## src/rtl/timer_pkg.sv

```systemverilog
// Shared definitions for the timer / input-capture family: capture FSM states,
// prescaler select encodings and edge-select encodings.
package timer_pkg;

    typedef enum logic [1:0] {
        IDLE       = 2'd0,
        WAIT_START = 2'd1,
        ACTIVE     = 2'd2,
        INACTIVE   = 2'd3
    } cap_state_e;

    localparam logic [1:0] PRESC_DIV1   = 2'b00;
    localparam logic [1:0] PRESC_DIV8   = 2'b01;
    localparam logic [1:0] PRESC_DIV64  = 2'b10;
    localparam logic [1:0] PRESC_DIV256 = 2'b11;

    localparam int DIV_1   = 1;
    localparam int DIV_8   = 8;
    localparam int DIV_64  = 64;
    localparam int DIV_256 = 256;

    localparam int PRESC_W = 8;

    localparam logic EDGE_RISE_START = 1'b0;
    localparam logic EDGE_FALL_START = 1'b1;

    // Terminal prescaler value for a select code: a tick fires when the
    // prescaler counter equals this, giving one tick every D clocks.
    function automatic logic [PRESC_W-1:0] presc_last(input logic [1:0] sel);
        logic [PRESC_W-1:0] last;
        case (sel)
            PRESC_DIV1:   last = PRESC_W'(DIV_1 - 1);
            PRESC_DIV8:   last = PRESC_W'(DIV_8 - 1);
            PRESC_DIV64:  last = PRESC_W'(DIV_64 - 1);
            default:      last = PRESC_W'(DIV_256 - 1);
        endcase
        return last;
    endfunction

endpackage

```

## src/rtl/edge_sync.sv

```systemverilog
// Multi-flop synchronizer for an asynchronous pin with registered single-cycle
// rise/fall pulses; reusable for any external timer input.
module edge_sync #(
    parameter int SYNC_STAGES = 2
) (
    input  logic clk,
    input  logic rst_n,
    input  logic async_in,
    output logic rise,
    output logic fall
);

    logic [SYNC_STAGES-1:0] sync_q, sync_d;
    logic                   prev_q, prev_d;
    logic                   rise_q, rise_d;
    logic                   fall_q, fall_d;

    always_comb begin
        sync_d = {sync_q[SYNC_STAGES-2:0], async_in};
        prev_d = sync_q[SYNC_STAGES-1];
        rise_d = sync_q[SYNC_STAGES-1] & ~prev_q;
        fall_d = ~sync_q[SYNC_STAGES-1] & prev_q;
    end

    always_ff @(posedge clk or negedge rst_n) begin
        if (!rst_n) begin
            sync_q <= '0;
            prev_q <= 1'b0;
            rise_q <= 1'b0;
            fall_q <= 1'b0;
        end else begin
            sync_q <= sync_d;
            prev_q <= prev_d;
            rise_q <= rise_d;
            fall_q <= fall_d;
        end
    end

    assign rise = rise_q;
    assign fall = fall_q;

endmodule

```

## src/rtl/pulse_capture.sv

```systemverilog
// Input-capture channel: measures active time and full period of the TMI pulse
// train in prescaled ticks and hands each result pair over a valid/ack handshake.
module pulse_capture
    import timer_pkg::*;
#(
    parameter int BIT_WIDTH   = 8,
    parameter int SYNC_STAGES = 2
) (
    input  logic                 clk,
    input  logic                 rst_n,
    input  logic                 TMI,
    input  logic                 enable,
    input  logic                 edge_sel,
    input  logic [1:0]           prescale_sel,
    input  logic                 capture_ack,
    input  logic                 flag_clr,
    output logic [BIT_WIDTH-1:0] active_time,
    output logic [BIT_WIDTH-1:0] period,
    output logic                 capture_valid,
    output logic                 ovf,
    output logic                 overrun
);

    localparam logic [BIT_WIDTH-1:0] CNT_MAX = '1;

    logic tmi_rise, tmi_fall;

    edge_sync #(
        .SYNC_STAGES(SYNC_STAGES)
    ) u_edge_sync (
        .clk      (clk),
        .rst_n    (rst_n),
        .async_in (TMI),
        .rise     (tmi_rise),
        .fall     (tmi_fall)
    );

    cap_state_e           state_q, state_d;
    logic [BIT_WIDTH-1:0] cnt_q, cnt_d;
    logic [PRESC_W-1:0]   presc_q, presc_d;
    logic                 es_q, es_d;
    logic [1:0]           psel_q, psel_d;
    logic [BIT_WIDTH-1:0] shadow_q, shadow_d;
    logic [BIT_WIDTH-1:0] act_q, act_d;
    logic [BIT_WIDTH-1:0] per_q, per_d;
    logic                 valid_q, valid_d;
    logic                 ovf_q, ovf_d;
    logic                 ovr_q, ovr_d;

    logic                 tick;
    logic                 over;
    logic                 start_ev, stop_ev;
    logic                 publish;
    logic                 ovf_set, ovr_set;
    logic [PRESC_W-1:0]   presc_nxt;
    logic [BIT_WIDTH-1:0] cnt_inc;

    always_comb begin
        state_d  = state_q;
        cnt_d    = cnt_q;
        presc_d  = presc_q;
        es_d     = es_q;
        psel_d   = psel_q;
        shadow_d = shadow_q;
        act_d    = act_q;
        per_d    = per_q;
        valid_d  = valid_q;
        publish  = 1'b0;
        ovf_set  = 1'b0;
        ovr_set  = 1'b0;

        tick      = (presc_q == presc_last(psel_q));
        presc_nxt = tick ? '0 : presc_q + PRESC_W'(1);
        // cnt_inc already includes the tick landing on this edge, so the value
        // latched on an edge event covers every cycle of the phase.
        cnt_inc   = cnt_q + {{(BIT_WIDTH-1){1'b0}}, tick};
        over      = tick && (cnt_q == CNT_MAX);
        start_ev  = (es_q == EDGE_FALL_START) ? tmi_fall : tmi_rise;
        stop_ev   = (es_q == EDGE_FALL_START) ? tmi_rise : tmi_fall;

        if (!enable) begin
            state_d = IDLE;
            cnt_d   = '0;
            presc_d = '0;
        end else begin
            case (state_q)
                IDLE: begin
                    state_d = WAIT_START;
                    es_d    = edge_sel;
                    psel_d  = prescale_sel;
                    cnt_d   = '0;
                    presc_d = '0;
                end
                WAIT_START: begin
                    if (start_ev) begin
                        state_d = ACTIVE;
                        cnt_d   = '0;
                        presc_d = '0;
                    end
                end
                ACTIVE: begin
                    if (over) begin
                        ovf_set = 1'b1;
                        state_d = WAIT_START;
                        cnt_d   = '0;
                        presc_d = '0;
                    end else begin
                        cnt_d   = cnt_inc;
                        presc_d = presc_nxt;
                        if (stop_ev) begin
                            shadow_d = cnt_inc;
                            state_d  = INACTIVE;
                        end
                    end
                end
                INACTIVE: begin
                    if (over) begin
                        ovf_set = 1'b1;
                        state_d = WAIT_START;
                        cnt_d   = '0;
                        presc_d = '0;
                    end else if (start_ev) begin
                        publish = 1'b1;
                        state_d = ACTIVE;
                        cnt_d   = '0;
                        presc_d = '0;
                    end else begin
                        cnt_d   = cnt_inc;
                        presc_d = presc_nxt;
                    end
                end
                default: state_d = IDLE;
            endcase
        end

        if (valid_q && capture_ack) begin
            valid_d = 1'b0;
        end

        // A pending result (even one being acked this cycle) blocks the new one.
        if (publish) begin
            if (valid_q) begin
                ovr_set = 1'b1;
            end else begin
                act_d   = shadow_q;
                per_d   = cnt_inc;
                valid_d = 1'b1;
            end
        end

        ovf_d = ovf_set | (ovf_q & ~flag_clr);
        ovr_d = ovr_set | (ovr_q & ~flag_clr);
    end

    always_ff @(posedge clk or negedge rst_n) begin
        if (!rst_n) begin
            state_q  <= IDLE;
            cnt_q    <= '0;
            presc_q  <= '0;
            es_q     <= 1'b0;
            psel_q   <= 2'b00;
            shadow_q <= '0;
            act_q    <= '0;
            per_q    <= '0;
            valid_q  <= 1'b0;
            ovf_q    <= 1'b0;
            ovr_q    <= 1'b0;
        end else begin
            state_q  <= state_d;
            cnt_q    <= cnt_d;
            presc_q  <= presc_d;
            es_q     <= es_d;
            psel_q   <= psel_d;
            shadow_q <= shadow_d;
            act_q    <= act_d;
            per_q    <= per_d;
            valid_q  <= valid_d;
            ovf_q    <= ovf_d;
            ovr_q    <= ovr_d;
        end
    end

    assign active_time   = act_q;
    assign period        = per_q;
    assign capture_valid = valid_q;
    assign ovf           = ovf_q;
    assign overrun       = ovr_q;

endmodule

```

## config.mk

```make
export PLATFORM = asap7
export DESIGN_NAME = pulse_capture
export DESIGN_NICKNAME = d
export VERILOG_FILES = /design/src/rtl/timer_pkg.sv /design/src/rtl/edge_sync.sv /design/src/rtl/pulse_capture.sv
export SDC_FILE = /design/constraint.sdc
export NUM_CORES = 1
export LEC_CHECK = 0
export BUFFER_PORTS_ARGS = -buffer_cell BUFx2_ASAP7_75t_R
export CORE_ASPECT_RATIO = 1.4
export CORE_MARGIN = 1
export CORE_UTILIZATION = 50
export CORNER = TC
export CTS_CLUSTER_DIAMETER = 40
export DETAILED_ROUTE_END_ITERATION = 10
export GPL_TIMING_DRIVEN = 0
export PLACE_DENSITY = 0.71
export SLEW_MARGIN = 20
export SYNTH_ARGS = -nofsm -noshare
export SYNTH_HDL_FRONTEND = slang
export SYNTH_SLANG_ARGS = --single-unit
```

## constraint.sdc

```tcl
# times in ps, capacitances in fF
create_clock -name clk -period 400 [get_ports clk]
set_clock_uncertainty 20 [all_clocks]
set_input_delay 60 -clock clk [delete_from_list [all_inputs] [get_ports clk]]
set_output_delay 60 -clock clk [all_outputs]
set_load 2 [all_outputs]
```

==> results.txt, run 1 <==
- The flow ran to the end, and the final reports show no timing, DRC or antenna violations.
* Die W: roughly 9.4 µm
- Most frequently used cell type in the post-synthesis netlist: DFFASRHQNx1_ASAP7_75t_R
* Power share of the sequential group: 0.463
- Core utilization of the finished layout: 0.615
- Clk slew on worst S/H paths: about 46 ps
- After synthesis the netlist holds a flip-flop and latch count of 53.
- The path class of the tightest hold or removal check is in2reg.
- Using the TritonRoute via totals, the vias-per-cell ratio works out to approximately 5.6.
* Share of post-route cells with drive strength above 1: 0.275
* Combined area of all synthesized cells: approximately 39 µm²
* Drt first pass iters: 4
- IR Drop Worst-Case VDD: between 2 and 2.5 mV
- Top delay family on crit path: compound AO/OA/AOI/OAI gates
* Synth warn: 1
* Die outline height: between 10 and 15 µm
- Setup violations remaining at the end of the flow were counted as 0.
- Once detailed placement completed, the half-perimeter wirelength came to 443 µm.
* Cell row count: 38
- TritonCTS created 5 clock buffers.
- Switching Fraction: 0.358
* Clk root buf: BUFx2_ASAP7_75t_R
* Routed len/inst: between 1 and 1.5 µm
* Accumulated negative setup slack: 0 ps
- In this run the power spent charging and discharging nets is about 0.16 mW.
- Setup slack on the worst reg-to-reg path comes out at slightly above 40 ps.
- Final slew viol count: 0
- Sorting the synthesized cells by area gives the leading types as DFFASRHQNx1_ASAP7_75t_R 52%, NAND2x1_ASAP7_75t_R 8.4%, OA21x2_ASAP7_75t_R 7.4%, INVx1_ASAP7_75t_R 5.0%, AO21x1_ASAP7_75t_R 3.2%.
- After detailed routing, the number of remaining DRC violations is 0.
* Crit Path Class: reg2reg
- Wire segments on M4 add up to about 40 µm in the final route.
* I/O pin count: 28
* Overflow left after global routing: 0
- Commonest register cell after synthesis: DFFASRHQNx1_ASAP7_75t_R
- Number of antenna repair diodes: 0
- Max FO, Critical Path: 10
- STA classifies the critical path startpoint as a flop.
- Routed via count: approximately 2400
* Nets@finish: 364
- Of the available clock period, the critical path in the final layout requires 0.898.
* Number of port buffers: 27
- The routed design could run at a clock period as short as roughly 360 ps.
* Worst path cell trace: AND5x1, AOI21x1, NOR3x1, AO211x2, BUFx3, OA21x2
* Cell internal power dissipation: 0.294 mW
- Clock share of power: 0.150
* Detailed router's first-iteration violation count: 27
- For this configuration, the core starts out at a cell density of 0.511.
- Entering global routing, the biggest net connects 54 pins.
* Total of cells resized after clock tree synthesis: 0
* Hold Crit Depth: 3
* Max-cap violation count: 0
- Leading post-synthesis cells by instance count: 53 x DFFASRHQNx1_ASAP7_75t_R, 44 x INVx1_ASAP7_75t_R, 37 x NAND2x1_ASAP7_75t_R, 28 x OA21x2_ASAP7_75t_R, 14 x AO21x1_ASAP7_75t_R
- Reg2reg start: presc_q[0]$_DFFE_PN0P_
* Critical Path Sink Type: flop
- Worst path arrival time: 385 ps
- For this run, the slowest stage of the critical path takes between 80 and 90 ps.
- Via count of the first global-routing pass: roughly 2400
- Dividing total power by cell area gives a power density of about 10000 mW/mm².
- At the pin with the least slew margin, the transition time is 227 ps.
- Wire segments on M3 add up to roughly 340 µm in the final route.
- Signal routing reaches up to M5.
* Highest Clock Rate: around 2800 MHz
- Combinational fraction of design power: 0.387
- Core region area: between 70 and 80 µm²
- No sink is reached through more buffers than the 2 on the longest clock path.
- In this run the most critical hold path is launched from TMI.
- After detailed routing, the wire length on M2 is between 200 and 250 µm.
- Routability-driven placement finished with a final weighted congestion of 0.543.
- For the worst-skew pair, the clock arrives at the later sink with an insertion delay of a little over 60 ps.
* Standard cell with the maximum stage delay on the critical path: DFFASRHQNx1_ASAP7_75t_R
- Final Hold Fails: 0
- Mean cell area of the mapped netlist: ~0.15 µm²
* Crit path buffers/inverters: 1
- Post-Synthesis Cells: 259
* Final Routed Wirelength: between 600 and 700 µm
* Sink count of the clock tree: between 50 and 60
* Start point of the critical path: presc_q[0]$_DFFE_PN0P_
* Part of the Yosys area used for sequential elements: 0.521
- In this run the number of cells on the critical path is 6.
- Biggest area consumer among synthesized cells: DFFASRHQNx1_ASAP7_75t_R
- In this run the tightest slew margin relative to its limit is 0.290.
- Summed over all cells, the static leakage comes to 31.5 nW.
- Setup repair after global routing left no endpoint under its margin.
* Antenna-violating nets left: 0
* Async set or reset register ratio after synthesis: 1.00
- TritonCTS built the clock tree.
* Area share of the largest cell type after synthesis: 0.521
- Data required time of the critical path: 425 ps
- The H-tree generated during clock tree synthesis spans 2 levels.
- Compared with the post-synthesis result, the final layout area differs by 20.2%.
* Global-route total usage across every layer: 0.0684
* Number of distinct library cell variants in the gate-level netlist after synthesis: 30
* Global-route wire length before repair: between 1000 and 1500 µm
- The die covers 117 µm².
- Number of cells on the worst reg-to-reg path: 6
[per-stage QoR]
step                power (mW)  hold slack (ps)  worst slack (ps)  cell area, µm²  instances
floorplan                0.354             18.8              68.7            40.8        311
global placement         0.391             27.0              49.6            45.0        414
detailed placement       0.393             27.5              50.1            45.0        414
CTS                      0.460            0.201              40.8            46.3        431
global route             0.476             3.26              32.1            46.3        432
finish                   0.457             7.07              40.7            46.3        432
[flip-flops by register name, indices dropped and copies added (netlist names)]
register	cells
ovf	1
active_time	8
u_edge_sync.rise	1
u_edge_sync.fall	1
period	8
es_q	1
capture_valid	1
u_edge_sync.prev_q	1
psel_q	2
presc_q	8
overrun	1
shadow_q	8
u_edge_sync.sync_q	2
state_q	2
cnt_q	8
[path summary, 6_finish.rpt]
kind,end
worst min-delay path,u_edge_sync.sync_q[0]$_DFF_PN0_
worst min register to register,u_edge_sync.sync_q[1]$_DFF_PN0_
max in group asynchronous,cnt_q[1]$_DFFE_PN0P_
worst max-delay path,period[1]$_DFFE_PN0P_
worst max register to register,period[1]$_DFFE_PN0P_
min in group asynchronous,capture_valid$_DFF_PN0_
[final cells by class]
type / instances / area (µm²)
tie cells: 53 / 2.32
plain buffers: 8 / 0.831
flip-flops and latches: 53 / 20.1
repair buffers: 37 / 2.70
clock inverters: 2 / 0.175
clock buffers: 6 / 0.437
inverters: 44 / 1.92
multi-input cells: 153 / 15.6
well taps: 76 / 2.22
fillers: 423 / 29.0
[power groups by stage]
stage | Clock [mW] | Sequential [mW] | Combinational (mW)
finish | 0.0684 | 0.212 | 0.177
global placement | 0 | 0.217 | 0.175
global route | 0.0739 | 0.215 | 0.187
detailed placement | 0 | 0.217 | 0.176
CTS | 0.0694 | 0.212 | 0.178
floorplan | 0 | 0.214 | 0.140
[cell usage in the layout, fill, tap and decap left out, drive strengths merged]
master	count
AND2	5
AND3	7
AND4	1
AND5	1
AO21	14
AO211	2
AO32	6
AOI21	2
BUF	51
DFFASRHQN	53
INV	46
NAND2	37
NOR2	7
NOR3	2
OA21	28
OA211	2
OAI21	10
OAI22	1
OR2	4
OR3	6
OR4	10
OR5	2
TIEHI	53
XNOR2	4
XOR2	2
[worst register-to-register path, stage by stage, from the launching register on]
cell	delay (ps)
DFFASRHQNx1_ASAP7_75t_R	89
AND5x1_ASAP7_75t_R	52
AOI21x1_ASAP7_75t_R	16
NOR3x1_ASAP7_75t_R	44
AO211x2_ASAP7_75t_R	60
BUFx3_ASAP7_75t_R	35
OA21x2_ASAP7_75t_R	30
[what timing repair did]
action / CTS / global route
endpoints found under the setup margin: 0 / 0
setup buffers: 0 / 0
hold endpoints to repair: 7 / 1
hold buffers: 9 / 1
[cells by family after synthesis]
group	Yosys count	synth area share
buffers and inverters	52	0.0715
other	1	0.00114
AOI/OAI and AO/OA	65	0.182
xor gates and xnor gates	6	0.0261
DFF	53	0.521
and+or+nand+nor	82	0.198
[per-layer routing]
metal	vias to the layer above	GRT usage
M4	18	0.0212
M6	0	0
M7	-	0
M5	0	0.0227
M1	987	-
M3	95	0.156
M2	1339	0.133
No activity file was read; power rests on OpenSTA's default activity.
==> run 2: changes to the inputs <==
--- a/config.mk
+++ b/config.mk
@@ -10,6 +10,7 @@
 export CORE_MARGIN = 1
 export CORE_UTILIZATION = 50
 export CORNER = TC
+export CTS_BUF_LIST = BUFx4_ASAP7_75t_R BUFx8_ASAP7_75t_R
 export CTS_CLUSTER_DIAMETER = 40
 export DETAILED_ROUTE_END_ITERATION = 10
 export GPL_TIMING_DRIVEN = 0
==> run 2 against run 1 <==
Compared with the run above:
- fmax increased by 0.85%
- cell count down 0.23%
- utilization grew 0.14 points
- worst setup slack better by 3.0 ps
- critical path type unchanged
- total power increased by 2.6%
- critical path depth did not move
- worst hold slack worse by 0.35 ps
- largest power group unchanged
- cell area grew 0.22%
==> results.txt, run 2 (same netlist as run 1, synthesis figures left out) <==
* Total of cells resized after clock tree synthesis: 0
- Switching power of the nets: between 0.15 and 0.2 mW
* Share of post-route cells with drive strength above 1: 0.273
* Core region area: around 75 µm²
* CP Launch Type: flop
- DRC errors left: 0
- Clk root buf: BUFx4_ASAP7_75t_R
- 28 I/O pins were placed.
- At the pin with the least slew margin, the transition time is about 230 ps.
- The via count of the first global-routing pass was approximately 2400.
- Largest net degree at the start of global routing: 54
* Accumulated negative setup slack: 0 ps
- Switching Fraction: 0.347
- Across the run, the number of max-cap violations was 0.
* Final slew viol count: 0
* Min-delay worst type: in2reg
* Setup violators final: 0
- Unrepaired setup endpoints after global routing: false
- Final worst path period share: 0.891
- Data arrives at the worst endpoint at around 380 ps.
* Min Hold Slack: roughly 6.7 ps
* Nets@finish: around 360
* Total clock buffers created by CTS: 5
- Clk slew on worst S/H paths: ~28 ps
- The wire-length estimate of the detail-placed layout is 443 µm.
* Routability Congestion: ~0.54
- Dividing total power by cell area gives a power density of approximately 10000 mW/mm².
* Initial core utilization: 0.511
* Cell row count: 38
* Latest clock arrival within the worst-skew pair: slightly below 60 ps
* Final Hold Fails: 0
* Buffer levels on the longest clock path: 2
* Syn-to-layout area delta: 20.5%
- Counting the fill cells in the layout gives ~420.
- The flow ran to the end, and the final reports show no timing, DRC or antenna violations.
* Die Footprint: about 120 µm²
* Non-filler instance count after layout: 431
* IR Drop Worst-Case VDD: ~2.4 mV
* Lkg Pwr: 31.7 nW
- Before antenna repair, the detailed router went through 3 iterations.
- Across every metal layer, demand over resource in global routing totals 0.0680.
- Derived from the worst setup path, the maximum achievable clock frequency is 2810 MHz.
* Sequential cell area: ~20 µm²
- Final Routed Wirelength: ~600 µm
- Counting every sink on the clock net gives 53.
* Die outline height: 12.4 µm
- After layout, the worst setup slack is 43.7 ps.
* Max FO, Critical Path: 10
- Die W: between 9 and 10 µm
- After layout, the minimum clock period comes to between 300 and 400 ps.
* Global-route wire length before repair: roughly 1000 µm
- The worst register-to-register path has a setup slack of ~44 ps.
- TritonCTS clock tree: done
- Dividing the detail-routed wire length by the instance count gives between 1 and 1.5 µm.
* Combinational fraction of design power: 0.376
- For this run the aggregate overflow at the end of global routing stands at 0.
- In the layout the commonest cells are 53 x DFFASRHQNx1_ASAP7_75t_R, 53 x TIEHIx1_ASAP7_75t_R, 44 x INVx1_ASAP7_75t_R.
- The critical path is of the reg2reg type.
* Multi-input logic area: roughly 16 µm²
- The detailed router finished its first iteration with 23 violations.
* Dpl ws: 50.1 ps
- Critical Path Sink Type: flop
- The H-tree was split into 2 levels.
- Avg Vias per Cell: 5.61
- Of the total power, registers draw 0.453.
* Data required time of the critical path: about 420 ps
- The detail route stage leaves a number of antenna-violating nets equal to 0.
- Headroom to the max-slew limit came out at 0.285.
- Internal power comes to between 0.3 and 0.4 mW.
- Routed via count: roughly 2400
* Number of antenna repair diodes: 0
- The share of total power dissipated in the clock network is 0.171.
- The design draws ~0.47 mW.
- The count of buffers added on input and output ports is 27.
* Placed cell count: between 400 and 500
run 2: final cells by class:
cell class                 instances  area share
clock inverter                     2     0.00377
clock buffer                       6      0.0132
inverter                          44      0.0414
tie                               53      0.0499
timing repair buffer              36      0.0565
tap                               76      0.0477
multi-input combinational        153       0.337
buffer                             8      0.0179
sequential                        53       0.433
run 2: power by group through the flow:
stage	Combinational [mW]	Sequential (mW)	Clock [mW]
3_3_place_gp	0.175	0.217	0
3_5_place_dp	0.176	0.217	0
5_1_grt	0.187	0.216	0.0860
6_report	0.176	0.212	0.0800
2_1_floorplan	0.140	0.214	0
4_1_cts	0.178	0.213	0.0814
run 2: routing by layer:
metal	vias up	track usage	routed length [µm]
M1	984	-	-
M4	20	0.0208	40
M2	1327	0.133	206
M5	0	0.0227	18
M7	-	0	0
M3	85	0.154	331
M6	0	0	0
run 2: final timing paths:
path,startpoint,to,cells past startpoint
max in group asynchronous,rst_n,cnt_q[1]$_DFFE_PN0P_,1
min in group asynchronous,rst_n,capture_valid$_DFF_PN0_,1
worst min-delay path,enable,state_q[0]$_DFFE_PN0P_,2
worst min register to register,u_edge_sync.sync_q[0]$_DFF_PN0_,u_edge_sync.sync_q[1]$_DFF_PN0_,1
worst max-delay path,cnt_q[0]$_DFFE_PN0P_,period[1]$_DFFE_PN0P_,6
worst max register to register,cnt_q[0]$_DFFE_PN0P_,period[1]$_DFFE_PN0P_,6
run 2: repair_timing:
| action | in CTS | in global routing |
|---|---|---|
| hold buffers | 8 | 1 |
| setup buffers | 0 | 0 |
| endpoints found under the hold margin | 7 | 1 |
run 2: worst max-delay path, stage by stage, from the launching register on:
cell and delay [ps]:
DFFASRHQNx1_ASAP7_75t_R 86, OR4x1_ASAP7_75t_R 50, OR4x1_ASAP7_75t_R 45, NOR2x1_ASAP7_75t_R 27, AO211x2_ASAP7_75t_R 46, BUFx3_ASAP7_75t_R 35
OA21x2_ASAP7_75t_R 28
run 2: per-stage QoR:
stage	area, µm²	util
2_1_floorplan	40.8	-
3_3_place_gp	45.0	0.597
3_5_place_dp	45.0	0.597
4_1_cts	46.4	0.615
5_1_grt	46.4	0.616
6_report	46.4	0.616
